[src/rtl/regfile_pkg.sv]
// Shared types and constants for the scoreboarded register file.
// Latency: n/a (types and constants only).
// Backpressure: n/a.
package regfile_pkg;

    // Address width for a register file of the given depth; never below 1 bit.
    function automatic int adr_width(input int count);
        return (count > 1) ? $clog2(count) : 1;
    endfunction

    localparam int DEFAULT_REGISTER_COUNT = 32;
    localparam int DEFAULT_AW             = adr_width(DEFAULT_REGISTER_COUNT);

    typedef logic [DEFAULT_AW-1:0] regAdr_t;

    // Architectural zero register.
    localparam regAdr_t ZERO_ADR = '0;

endpackage

[src/rtl/flopRE.sv]
// Word-wide storage flop with enable and synchronous active-low reset.
// Latency: one clock from d/en to q.
// Backpressure: none; q holds while en is low.
module flopRE #(
    parameter int WIDTH = 32
) (
    input  logic             clk,
    input  logic             reset,
    input  logic             en,
    input  logic [WIDTH-1:0] d,
    output logic [WIDTH-1:0] q
);

    // Load on enable; reset clears the stored word.
    always_ff @(posedge clk) begin
        if (!reset) begin
            q <= '0;
        end else if (en) begin
            q <= d;
        end
    end

endmodule

[src/rtl/register_scoreboard.sv]
// Pending-write scoreboard: reservations, per-source readiness, issue stall, error flag.
// Latency: readiness and stall are combinational; reservations update on the clock edge.
// Backpressure: stall blocks issue on RAW (source pending) or WAW (destination pending).
module register_scoreboard
    import regfile_pkg::*;
#(
    parameter int REGISTER_COUNT = 32,
    parameter int READ_PORTS     = 2,
    parameter int ZERO_REG       = 1,
    parameter int AW             = $clog2(REGISTER_COUNT)
) (
    input  logic                          clk,
    input  logic                          reset,
    input  logic [READ_PORTS-1:0][AW-1:0] rs_adr,
    input  logic                          issue_valid,
    input  logic                          issue_uses_rd,
    input  logic [AW-1:0]                 issue_rd_adr,
    input  logic                          wb_valid,
    input  logic [AW-1:0]                 wb_rd_adr,
    output logic [READ_PORTS-1:0]         rs_ready,
    output logic                          stall,
    output logic [AW:0]                   pending_count,
    output logic                          wb_error
);

    logic [REGISTER_COUNT-1:0] pending;
    logic [REGISTER_COUNT-1:0] pending_nxt;
    logic                      rd_free;
    logic                      set_en;
    logic                      clr_en;
    logic                      clr_same;
    logic                      inc;
    logic                      dec;
    logic [AW:0]               count_nxt;
    logic                      error_nxt;

    function automatic logic is_zero(input logic [AW-1:0] adr);
        return (ZERO_REG != 0) && (adr == AW'(ZERO_ADR));
    endfunction

    // Source readiness: not reserved, or the writeback this cycle produces it.
    always_comb begin
        rs_ready = '0;
        for (int p = 0; p < READ_PORTS; p++) begin
            rs_ready[p] = is_zero(rs_adr[p]) || !pending[rs_adr[p]] ||
                          (wb_valid && (wb_rd_adr == rs_adr[p]));
        end
    end

    // Hazard detection and next scoreboard state; a same-cycle set beats a clear.
    always_comb begin
        rd_free     = is_zero(issue_rd_adr) || !pending[issue_rd_adr] ||
                      (wb_valid && (wb_rd_adr == issue_rd_adr));
        stall       = issue_valid && (!(&rs_ready) || (issue_uses_rd && !rd_free));
        set_en      = issue_valid && !stall && issue_uses_rd && !is_zero(issue_rd_adr);
        clr_en      = wb_valid && !is_zero(wb_rd_adr);
        clr_same    = clr_en && (wb_rd_adr == issue_rd_adr);
        pending_nxt = pending;
        if (clr_en) begin
            pending_nxt[wb_rd_adr] = 1'b0;
        end
        if (set_en) begin
            pending_nxt[issue_rd_adr] = 1'b1;
        end
        // A set only adds to the count when the bit is not already held going forward.
        inc       = set_en && !(pending[issue_rd_adr] && !clr_same);
        dec       = clr_en && pending[wb_rd_adr];
        count_nxt = pending_count + (AW+1)'(inc) - (AW+1)'(dec);
        error_nxt = wb_error || (clr_en && !pending[wb_rd_adr]);
    end

    // Scoreboard state; reset drops every reservation without writebacks.
    always_ff @(posedge clk) begin
        if (!reset) begin
            pending       <= '0;
            pending_count <= '0;
            wb_error      <= 1'b0;
        end else begin
            pending       <= pending_nxt;
            pending_count <= count_nxt;
            wb_error      <= error_nxt;
        end
    end

endmodule

[src/rtl/scoreboard_regfile.sv]
// Multi-read-port register file with pending-write scoreboard and writeback bypass.
// Latency: reads are combinational (0 cycles) with same-cycle wb_data bypass; writes land on the edge.
// Backpressure: stall holds decode when a source or the destination has an outstanding write.
module scoreboard_regfile
    import regfile_pkg::*;
#(
    parameter int WORD_SIZE      = 32,
    parameter int REGISTER_COUNT = 32,
    parameter int READ_PORTS     = 2,
    parameter int ZERO_REG       = 1,
    parameter int AW             = $clog2(REGISTER_COUNT)
) (
    input  logic                                 clk,
    input  logic                                 reset,
    input  logic [READ_PORTS-1:0][AW-1:0]        rs_adr,
    output logic [READ_PORTS-1:0][WORD_SIZE-1:0] rs_data,
    output logic [READ_PORTS-1:0]                rs_ready,
    input  logic                                 issue_valid,
    input  logic                                 issue_uses_rd,
    input  logic [AW-1:0]                        issue_rd_adr,
    output logic                                 stall,
    input  logic                                 wb_valid,
    input  logic [AW-1:0]                        wb_rd_adr,
    input  logic [WORD_SIZE-1:0]                 wb_data,
    output logic [AW:0]                          pending_count,
    output logic                                 wb_error
);

    logic [WORD_SIZE-1:0]      regs [REGISTER_COUNT];
    logic [REGISTER_COUNT-1:0] wr_en;

    // Per-register write enable; the zero register never loads when hardwired.
    always_comb begin
        wr_en = '0;
        for (int i = 0; i < REGISTER_COUNT; i++) begin
            wr_en[i] = wb_valid && (wb_rd_adr == AW'(i)) && !((ZERO_REG != 0) && (i == 0));
        end
    end

    for (genvar i = 0; i < REGISTER_COUNT; i++) begin : g_reg
        flopRE #(.WIDTH(WORD_SIZE)) u_reg (
            .clk   (clk),
            .reset (reset),
            .en    (wr_en[i]),
            .d     (wb_data),
            .q     (regs[i])
        );
    end

    for (genvar p = 0; p < READ_PORTS; p++) begin : g_rd
        // Read mux: hardwired zero first, then writeback bypass, then storage.
        always_comb begin
            if ((ZERO_REG != 0) && (rs_adr[p] == AW'(ZERO_ADR))) begin
                rs_data[p] = '0;
            end else if (wb_valid && (wb_rd_adr == rs_adr[p])) begin
                rs_data[p] = wb_data;
            end else begin
                rs_data[p] = regs[rs_adr[p]];
            end
        end
    end

    register_scoreboard #(
        .REGISTER_COUNT (REGISTER_COUNT),
        .READ_PORTS     (READ_PORTS),
        .ZERO_REG       (ZERO_REG),
        .AW             (AW)
    ) u_sb (
        .clk           (clk),
        .reset         (reset),
        .rs_adr        (rs_adr),
        .issue_valid   (issue_valid),
        .issue_uses_rd (issue_uses_rd),
        .issue_rd_adr  (issue_rd_adr),
        .wb_valid      (wb_valid),
        .wb_rd_adr     (wb_rd_adr),
        .rs_ready      (rs_ready),
        .stall         (stall),
        .pending_count (pending_count),
        .wb_error      (wb_error)
    );

endmodule
[config.mk]
export PLATFORM = ihp-sg13g2
export DESIGN_NAME = scoreboard_regfile
export DESIGN_NICKNAME = d
export VERILOG_FILES = /design/src/rtl/regfile_pkg.sv /design/src/rtl/flopRE.sv /design/src/rtl/register_scoreboard.sv /design/src/rtl/scoreboard_regfile.sv
export SDC_FILE = /design/constraint.sdc
export NUM_CORES = 2
export LEC_CHECK = 0
export BUFFER_PORTS_ARGS = -buffer_cell sg13g2_buf_2
export CAP_MARGIN = 20
export CORE_ASPECT_RATIO = 1.4
export CORE_MARGIN = 20
export CORE_UTILIZATION = 30
export DETAILED_ROUTE_END_ITERATION = 6
export HOLD_SLACK_MARGIN = 0.05
export PLACE_DENSITY = 0.51
export SLEW_MARGIN = 30
export SYNTH_ARGS = -nofsm -noshare
export SYNTH_HDL_FRONTEND = slang
export SYNTH_SLANG_ARGS = --single-unit
[constraint.sdc]
create_clock -name clk -period 3.5 [get_ports clk]
set_input_delay 0.175 -clock clk [delete_from_list [all_inputs] [get_ports clk]]
set_output_delay 0.175 -clock clk [all_outputs]
set_load 0.02 [all_outputs]
[ihp-sg13g2_excerpts/config.mk]
# From ihp-sg13g2/config.mk (excerpt)
# The design's config.mk overrides what is set with ?=.
export DONT_USE_CELLS += \
sg13g2_lgcp_1 \
sg13g2_sighold \
sg13g2_slgcp_1 \
sg13g2_dfrbp_2
export MIN_ROUTING_LAYER    ?= Metal2
export MAX_ROUTING_LAYER    ?= Metal5
[ihp-sg13g2_excerpts/tech.lef]
# From ihp-sg13g2/lef/sg13g2_tech.lef (excerpt)
LAYER Metal1
  TYPE ROUTING ;
  DIRECTION HORIZONTAL ;
  PITCH 0.42 ;
  WIDTH 0.16 ;
END Metal1
LAYER Metal2
  TYPE ROUTING ;
  DIRECTION VERTICAL ;
  PITCH 0.48 ;
  WIDTH 0.20 ;
END Metal2
LAYER Metal3
  TYPE ROUTING ;
  DIRECTION HORIZONTAL ;
  PITCH 0.42 ;
  WIDTH 0.20 ;
END Metal3
LAYER Metal4
  TYPE ROUTING ;
  DIRECTION VERTICAL ;
  PITCH 0.48 ;
  WIDTH 0.20 ;
END Metal4
LAYER Metal5
  TYPE ROUTING ;
  DIRECTION HORIZONTAL ;
  PITCH 0.42 ;
  WIDTH 0.20 ;
END Metal5
# From ihp-sg13g2/lef/sg13g2_stdcell.lef (excerpt)
SITE CoreSite
  CLASS CORE ;
  SIZE 0.48 BY 3.78 ;
END CoreSite
[ihp-sg13g2_excerpts/setRC.tcl]
# From ihp-sg13g2/setRC.tcl (excerpt)
# Resistance in kohm and capacitance in pF, per um of wire. Final timing uses extracted values instead.
set_layer_rc -layer Metal2 -resistance 2.53519E-03 -capacitance 1.69121E-04
set_layer_rc -layer Metal3 -resistance 1.54329E-03 -capacitance 1.82832E-04
set_layer_rc -layer Metal4 -resistance 6.31424E-04 -capacitance 1.66454E-04
set_layer_rc -layer Metal5 -resistance 6.84051E-04 -capacitance 8.57431E-05
set_wire_rc -signal -resistance 2.07259E-03 -capacitance 1.73072E-04
set_wire_rc -clock -resistance 2.48603E-03 -capacitance 1.44812E-04
[ihp-sg13g2_excerpts/cells.lib]
/* Parts of the Liberty data used for synthesis and timing (excerpt, values as in the source).
   Cells: for some kinds of gate, the type with the most instances after synthesis. It also covers
   part of the worst setup path after layout. Some of that path's arcs have their delay table, with
   only the index points near the path's slews and loads. Of an arc's conditions, only those that
   set its delay on the path are kept. Other cells, attributes and tables are omitted. */
/* ihp-sg13g2/lib/sg13g2_stdcell_typ_1p20V_25C.lib */
library (sg13g2_stdcell_typ_1p20V_25C) {
  delay_model : table_lookup;
  capacitive_load_unit (1,pf);
  leakage_power_unit : "1pW";
  time_unit : "1ns";
  voltage_unit : "1V";
  input_threshold_pct_fall : 50;
  input_threshold_pct_rise : 50;
  nom_temperature : 25;
  nom_voltage : 1.2;
  output_threshold_pct_fall : 50;
  output_threshold_pct_rise : 50;
  slew_lower_threshold_pct_fall : 20;
  slew_lower_threshold_pct_rise : 20;
  slew_upper_threshold_pct_fall : 80;
  slew_upper_threshold_pct_rise : 80;
  operating_conditions (sg13g2_stdcell_typ_1p20V_25C) {
    process : 1;
    temperature : 25;
    voltage : 1.2;
  }
  lu_table_template (TIMING_DELAY_7x7ds1) {
    variable_1 : input_net_transition;
    variable_2 : total_output_net_capacitance;
  }
  cell (sg13g2_a21oi_1) {
    area : 9.072;
    cell_leakage_power : 114.477;
    pin (Y) {
      direction : "output";
      function : "!((A1*A2)+B1)";
    }
    pin (A1) {
      direction : "input";
      capacitance : 0.00301392;
    }
    pin (A2) {
      direction : "input";
      capacitance : 0.00304949;
    }
    pin (B1) {
      direction : "input";
      capacitance : 0.00287829;
    }
  }
  cell (sg13g2_a22oi_1) {
    area : 10.8486;
    pin (Y) {
      direction : "output";
      function : "!((A1*A2)+(B1*B2))";
      timing () {
        related_pin : "A1";
        timing_sense : negative_unate;
        timing_type : combinational;
        when : "(A2 * B1)";
        cell_fall (TIMING_DELAY_7x7ds1) {
          index_1 ("0.0186, 0.0966");
          index_2 ("0.001, 0.0234");
          values ( \
            "0.0444888, 0.13967", \
            "0.0760862, 0.181709" \
          );
        }
      }
    }
    pin (A1) {
      direction : "input";
      capacitance : 0.00310361;
    }
    pin (A2) {
      direction : "input";
      capacitance : 0.00309569;
    }
    pin (B1) {
      direction : "input";
      capacitance : 0.00303787;
    }
    pin (B2) {
      direction : "input";
      capacitance : 0.00301539;
    }
  }
  cell (sg13g2_and2_1) {
    area : 9.072;
    pin (X) {
      direction : "output";
      function : "(A*B)";
      timing () {
        related_pin : "B";
        timing_sense : positive_unate;
        timing_type : combinational;
        cell_fall (TIMING_DELAY_7x7ds1) {
          index_1 ("0.0186, 0.0966");
          index_2 ("0.001, 0.0234");
          values ( \
            "0.0614448, 0.117965", \
            "0.0973659, 0.155017" \
          );
        }
      }
    }
    pin (A) {
      direction : "input";
      capacitance : 0.00254256;
    }
    pin (B) {
      direction : "input";
      capacitance : 0.00253612;
    }
  }
  cell (sg13g2_buf_1) {
    area : 7.2576;
    pin (X) {
      direction : "output";
      function : "A";
      timing () {
        related_pin : "A";
        timing_sense : positive_unate;
        timing_type : combinational;
        cell_rise (TIMING_DELAY_7x7ds1) {
          index_1 ("0.0186, 0.0966");
          index_2 ("0.001, 0.0234");
          values ( \
            "0.0497009, 0.115315", \
            "0.0829743, 0.149228" \
          );
        }
      }
    }
    pin (A) {
      direction : "input";
      capacitance : 0.00226339;
    }
  }
  cell (sg13g2_dfrbpq_1) {
    area : 48.9888;
    cell_leakage_power : 510.516;
    pin (Q) {
      direction : "output";
      function : "IQ";
    }
    pin (CLK) {
      direction : "input";
      capacitance : 0.00276968;
    }
    pin (D) {
      direction : "input";
      capacitance : 0.00141962;
    }
    pin (RESET_B) {
      direction : "input";
      capacitance : 0.00508666;
    }
    ff (IQ,IQN) {
      clear : "RESET_B'";
      clocked_on : "CLK";
      next_state : "D";
    }
  }
  cell (sg13g2_mux2_1) {
    area : 18.144;
    pin (X) {
      direction : "output";
      function : "(!S*A0)+(S*A1)";
      timing () {
        related_pin : "A1";
        timing_sense : positive_unate;
        timing_type : combinational;
        cell_rise (TIMING_DELAY_7x7ds1) {
          index_1 ("0.0966, 0.174, 0.3294, 0.6408");
          index_2 ("0.0234, 0.039");
          values ( \
            "0.181721, 0.225516", \
            "0.206308, 0.25024", \
            "0.242939, 0.28699", \
            "0.297555, 0.341776" \
          );
        }
      }
    }
    pin (A0) {
      direction : "input";
      capacitance : 0.00278055;
    }
    pin (A1) {
      direction : "input";
      capacitance : 0.00288461;
    }
    pin (S) {
      direction : "input";
      capacitance : 0.00505031;
    }
  }
  cell (sg13g2_nand2_1) {
    area : 7.2576;
    cell_leakage_power : 81.2456;
    pin (Y) {
      direction : "output";
      function : "!(A*B)";
    }
    pin (A) {
      direction : "input";
      capacitance : 0.00288593;
    }
    pin (B) {
      direction : "input";
      capacitance : 0.00297812;
    }
  }
  cell (sg13g2_nor2_1) {
    area : 7.2576;
    pin (Y) {
      direction : "output";
      function : "!(A+B)";
      timing () {
        related_pin : "B";
        timing_sense : negative_unate;
        timing_type : combinational;
        cell_rise (TIMING_DELAY_7x7ds1) {
          index_1 ("0.0966, 0.174");
          index_2 ("0.108, 0.18");
          values ( \
            "0.690831, 1.10461", \
            "0.725244, 1.14" \
          );
        }
      }
    }
    pin (A) {
      direction : "input";
      capacitance : 0.00304068;
    }
    pin (B) {
      direction : "input";
      capacitance : 0.00291906;
    }
  }
  cell (sg13g2_o21ai_1) {
    area : 9.072;
    cell_leakage_power : 126.64;
    pin (Y) {
      direction : "output";
      function : "!((A1+A2)*B1)";
      timing () {
        related_pin : "A1";
        timing_sense : negative_unate;
        timing_type : combinational;
        cell_rise (TIMING_DELAY_7x7ds1) {
          index_1 ("0.0186, 0.0966");
          index_2 ("0.001, 0.0234, 0.039");
          values ( \
            "0.0668415, 0.223627, 0.330984", \
            "0.0953483, 0.256032, 0.363672" \
          );
        }
      }
    }
    pin (A1) {
      direction : "input";
      capacitance : 0.00337155;
    }
    pin (A2) {
      direction : "input";
      capacitance : 0.0033406;
    }
    pin (B1) {
      direction : "input";
      capacitance : 0.00320963;
    }
  }
}
==> Word level (Yosys, flattened, before mapping) <==
Cells that the tools add are included.
{ "word_totals": {"elab_cells": 178, "ff_bits": 1031} }
{ "op_classes": {"mux": 24, "n_addsub": 2, "bitwise": 5, "eq_ne": 34, "reduce_logical": 71, "order_cmp": 8} }
{ "ops": {"columns": ["cell", "count"], "rows": [
  ["$bmux 32 s5", 2],
  ["$mux 32", 10],
  ["$eq 5x5->1 const B", 16],
  ["$logic_and 1x1->1", 47],
  ["$eq 5x4->1 const B", 8],
  ["$and 32x32->32", 1],
  ["$not 32->32", 1],
  ["$or 32x32->32", 1],
  ["$lt 5x6->1 const B", 4],
  ["$bmux 1 s5", 4],
  ["$eq 5x3->1 const B", 4],
  ["$logic_not 5->1", 4],
  ["$eq 5x5->1", 3],
  ["$ge 6x6->1 const B", 2],
  ["$not 5->6", 2],
  ["$logic_not 1->1", 11],
  ["$demux 1 s5", 2],
  ["$eq 5x2->1 const B", 2],
  ["$ge 5x1->1 const B", 2],
  ["$logic_or 1x1->1", 8],
  ["$add 6x1->6", 1],
  ["$mux 1", 6],
  ["$sub 6x1->6", 1],
  ["$eq 5x1->1 const B", 1],
  ["$reduce_and 2->1", 1]
]} }

==> Logic depth before layout (Yosys ltp) <==
{ "logic_depth": {"depth_word": 16, "ltp_mapped": 14, "mapped_depth_nobuf": 8} }

==> Cells and area by module <==
A second synthesis with hierarchy kept.
{ "hier_totals": {"cells_unflattened": 5477, "hier_area_um2": 122844.3} }
{ "by_module_without_submodules": {"columns": ["module", "seq_area_each_um2", "area_each_um2", "cells_per_inst", "instances"], "rows": [
  ["flopRE", 1567.6, 2661.7, 105, 32],
  ["scoreboard_regfile", 0.0, 31157.4, 1721, 1],
  ["register_scoreboard", 1861.6, 6511.7, 396, 1]
]} }

==> Least setup slack after synthesis <==
OpenSTA, ideal clock, no wires.
{ "synth_path": {"kind": "input to output", "startpoint": "input rs_adr[5] (netlist name)", "endpoint": "output rs_data[48] (netlist name)", "slack_ns": 1.828, "arrival_ns": 1.497, "stages": 9, "cell_sequence": "buf_8 > buf_16 > buf_4 > buf_1 > mux4_1 > mux2_1 > mux4_1 > nor2_1 > nor3_1"} }
{ "synth_lines": {"columns": ["item", "line", "source"], "rows": [
  ["start: declaration", "scoreboard_regfile.sv:15", "input logic [READ_PORTS-1:0][AW-1:0] rs_adr,"],
  ["end: declaration", "scoreboard_regfile.sv:16", "output logic [READ_PORTS-1:0][WORD_SIZE-1:0] rs_data,"]
]} }

==> Cells and area after synthesis, for the excerpt's cell types <==
{ "synth_cells_by_type": {"columns": ["lib_cell", "count", "area_um2"], "rows": [
  ["dfrbpq_1", 1030, 50458.5],
  ["a21oi_1", 984, 8926.8],
  ["nand2_1", 956, 6938.3],
  ["o21ai_1", 937, 8500.5],
  ["buf_1", 537, 3897.3],
  ["mux2_1", 391, 7094.3],
  ["nor2_1", 192, 1393.5],
  ["and2_1", 133, 1206.6],
  ["a22oi_1", 69, 748.6],
  ["types not in the excerpt (29)", 1208, 26074.7],
  ["total", 6437, 115239.0]
]} }

==> Cell delays on the worst setup path of the routed design <==
With extracted wires. A load is pins plus wire; the timer also models wire resistance, so a delay can differ from the table's value at that load.
{ "layout_launch": {"kind": "input to output", "input_arrival_ns": 0.1750} }
{ "layout_arcs": {"columns": ["lib_cell", "pins", "edges", "input_wire_delay_ns", "input_transition_ns", "fanout", "output_load_pF", "cell_delay_ns"], "rows": [
  ["buf_2", "A->X", "fall->fall", 0.0000, 0.0001, 8, 0.0930, 0.1635],
  ["nor2_1", "B->Y", "fall->rise", 0.0038, 0.1500, 7, 0.1304, 0.8402],
  ["buf_4", "A->X", "rise->rise", 0.0090, 1.0671, 4, 0.0257, 0.3419],
  ["buf_1", "A->X", "rise->rise", 0.0004, 0.0803, 3, 0.0158, 0.1197],
  ["a22oi_1", "A1->Y", "rise->fall", 0.0002, 0.0732, 1, 0.0038, 0.0792],
  ["and2_1", "B->X", "fall->fall", 0.0000, 0.0735, 2, 0.0086, 0.1061],
  ["o21ai_1", "A1->Y", "fall->rise", 0.0001, 0.0383, 1, 0.0042, 0.0964],
  ["nand4_1", "D->Y", "rise->fall", 0.0000, 0.0889, 1, 0.0118, 0.1937],
  ["o21ai_1", "B1->Y", "fall->rise", 0.0003, 0.1940, 1, 0.0254, 0.1981],
  ["mux2_1", "A1->X", "rise->rise", 0.0009, 0.2817, 1, 0.0387, 0.2740],
  ["and2_1", "B->X", "rise->rise", 0.0020, 0.1666, 1, 0.0255, 0.1970],
  ["buf_2", "A->X", "rise->rise", 0.0008, 0.1132, 1, 0.0253, 0.1364]
]} }
{ "layout_capture": {"arrival_ns": 2.9394, "t_required_ns": 3.3250, "slack_ns": 0.3856} }

==> results by group <==
Outcome
  – Status: finished, final reports clean

Pwr
  – Internal power: 24.3 mW
  – Net switching power: 5.57 mW
  – Peak VDD IR: approximately 16 mV
  – Sequential Power Share: 54.0%
  – Power Dens Cells: between 200 and 250 nW/um^2
  – Clock share of power: 37.7%
  – Comb pwr share: 8.3%
  – P_leak: 16100 nW
  – Switching Share: 18.7%

Timing
  – RSZ-0062 raised after global routing: false
  – Worst-case clock skew: 0.00581 ns
  – Setup TNS Final: 0 ns
  – Final min period: about 3.1 ns
  – Final Hold Viols: 0
  – Slew margin rel.: 57.4%
  – Final slew viol count: 0
  – Worst Hold Slack: about 0.17 ns
  – Final period utilization: slightly below 90%
  – Peak Freq: 321 MHz
  – Final setup violation count: 0
  – Max-fanout violation count: 0
  – Slew @ Worst Pin: 1.07 ns

Placed design
  – I/O Buffers: 130
  – Final GP Congestion: 0.509
  – DP HPWL: 298000 um

Worst setup path
  – Critical Path RT: 3.32 ns
  – Critical Path Start Type: input port
  – Register-to-Register Path Depth: 8
  – Critical Path, Cell by Cell: buf_2 -> nor2_1 -> buf_4 -> buf_1 -> a22oi_1 -> and2_1 -> o21ai_1 -> nand4_1 -> o21ai_1 -> mux2_1 -> and2_1 -> buf_2
  – Worst Path Buf+Inv: 4
  – R2R Path Start: u_sb.pending[3]
  – Reg2reg end: u_sb.pending[11]
  – Critical setup path kind: in2out
  – Worst setup EP type: output pin
  – Crit. Startpoint: rs_adr[1]
  – Slowest stage delay, CP: between 0.8 and 0.9 ns
  – Critical-path maximum fanout: 8
  – Crit-path leading delay family: simple AND/OR/NAND/NOR gates
  – Worst Path Arrival: 2.94 ns
  – Flop-to-flop setup slack: 1.55 ns
  – Crit path max-delay cell type: nor2_1

Final layout
  – Fill count: ~24000
  – Inserted Diodes: 0
  – Share of layout cells above drive strength 1: 5.89%
  – Layout Nets: 8135
  – Area grow syn2layout: 15.8%
  – Commonest non-fill, non-tap cells in the layout: dfrbpq_1, tiehi, buf_1, a21oi_1, nand2_1

Hold path
  – WHS Endpoint: g_reg[23].u_reg.q[22]
  – Hold Crit Start: wb_data[22]
  – Hold WC Path Type: in2reg
  – Hold Path Depth: 3

Clock network
  – Root buf cell: buf_16
  – CTS tree: built
  – Clock Sinks: 1030
  – Post_cts resized: 0
  – Worst skew pair latency: 0.39 ns
  – H-tree levels: 5
  – Clk buf depth: 4
  – Setup repair bufs after CTS: 0
  – CTS Buf Count: 170
  – Reg clk slew, reported paths: 0.02 ns

Routing
  – Routed len/inst: 47.9 um
  – Routed Metal2 length: 196000 um
  – Via count: 58631
  – Post-route ant nets: 0
  – DR vias/cell: 7.26
  – Wirelength, routed: 387000 um
  – Initial DRC Count: 4650
  – Routed Metal4 length: 26900 um
  – DRC: 0
  – DR WL Metal3: 164000 um
  – 1st-pass router iterations: 5

Global routing
  – Grt total ovfl: 0
  – Total GRT Usage: 11.0%
  – Vias in the first global route: 55832
  – Largest net degree at the start of global routing: 9
  – Initial antenna violation count: 7
  – First-pass GRT wire length: approximately 530000 um

Synth
  – Mean post-synth cell area: 17.9 um^2
  – Unique masters post-synth: 38
  – Synth area leader: dfrbpq_1
  – Register area share after synthesis: 43.8%
  – #FFs+latches synth: 1030
  – Post-Syn Area: 115000 um^2
  – Top cell type's share of synthesized area: 43.8%
  – Top post-synthesis cells by area: dfrbpq_1, mux4_1, a21oi_1, o21ai_1, mux2_1
  – Ys Warns: 1
  – Most used DFF post-synth: dfrbpq_1
  – Cell count after synthesis: 6437

Floorplan
  – # Taps: 0
  – # rows: around 190
  – Chip Width: 564 um
  – CORE AREA: 382000 um^2
  – Die area: roughly 440000 um^2
  – Initial Util: a little under a third
  – Num ports: ~130
  – Die Y: 773 um

Run
  – Max_cap viols: 0
==> routing by layer <==
layer / GRT usage, % / share of wire, % / up-vias
Metal5: 0 / 0.13 / -
Metal1: - / - / 26730
Metal2: 27.7 / 51 / 29077
Metal3: 16.7 / 42 / 2751
Metal4: 0.809 / 6.9 / 73
==> power groups by stage <==
stage / Clock, mW / Sequential [mW] / Combinational, mW
6_report: 11.3 / 16.1 / 2.47
5_1_grt: 11.6 / 16.1 / 2.61
4_1_cts: 11.2 / 16.1 / 2.43
3_5_place_dp: 0 / 16.2 / 2.40
3_3_place_gp: 0 / 16.2 / 2.40
2_1_floorplan: 0 / 16.2 / 1.64
==> layout make-up <==
| type | count | area (um^2) | share of cell area (%) |
|---|---|---|---|
| clock buffer | 173 | 7850 | 5.88 |
| sequential | 1030 | 50500 | 37.8 |
| inverter | 17 | 94.3 | 0.0707 |
| tie | 1030 | 7480 | 5.60 |
| timing repair buffer | 1319 | 10600 | 7.94 |
| clock inverter | 1 | 7.26 | 0.00544 |
| multi-input combinational | 4510 | 57000 | 42.7 |
==> registers in the layout, summed over array words and instances, names as in the netlist <==
name and flops:
g.u_reg.q 992, u_sb.pending 31, u_sb.wb_error 1, u_sb.pending_count 6
==> cell families after synthesis <==
kind of cell              count (synthesis)  share of synthesized area (%)
muxes                                   864                           21.8
DFF                                    1030                           43.8
buffers and inverters                   896                           6.78
and+or+nand+nor                        1569                           10.8
other                                     1                        0.00630
AOI/OAI and AO/OA                      2062                           16.7
xor gates and xnor gates                 15                          0.189
==> tightest hold or removal path: stages <==
cell and delay (ns):
buf_2 0.19, nand2_1 0.07, a21oi_1 0.06
==> synthesized netlist by cell type, types with 16 or more instances <==
cell type  number
a21oi_1       984
a221oi_1       65
a22oi_1        69
and2_1        133
buf_1         537
buf_2         257
buf_4          61
buf_8          22
dfrbpq_1     1030
inv_1          16
mux2_1        391
mux4_1        473
nand2_1       956
nand2b_1       99
nand3_1        32
nand3b_1       33
nand4_1        19
nor2_1        192
nor3_1         62
o21ai_1       937
==> timing repair <==
action / in CTS / in global routing
hold buffers: 30 / 0
endpoints found under the hold margin: 105 / 0
endpoints found under the setup margin: 0 / 0
==> how the worst max path moves through the flow <==
stage,endpoint,slack (ns),cells after the start
after CTS,rs_data[26],0.29,12
after global routing,rs_data[26],0.15,12
after detailed placement,rs_data[26],0.30,12
after global placement,rs_data[26],0.31,12
final,rs_data[17],0.39,12
after floorplan,rs_data[48],1.83,9
==> metrics by stage <==
step	instances	setup WS (ns)	utilization [%]	total power [mW]	area, um^2
after floorplan	7466	1.83	-	17.9	123000
after global placement	7876	0.305	32.8	18.6	125000
after detailed placement	7876	0.299	32.8	18.6	125000
after CTS	8080	0.293	35.0	29.7	133000
after global routing	8080	0.148	35.0	30.3	133000
final	8080	0.386	35.0	29.8	133000
Power figures use the tool's default switching activity.
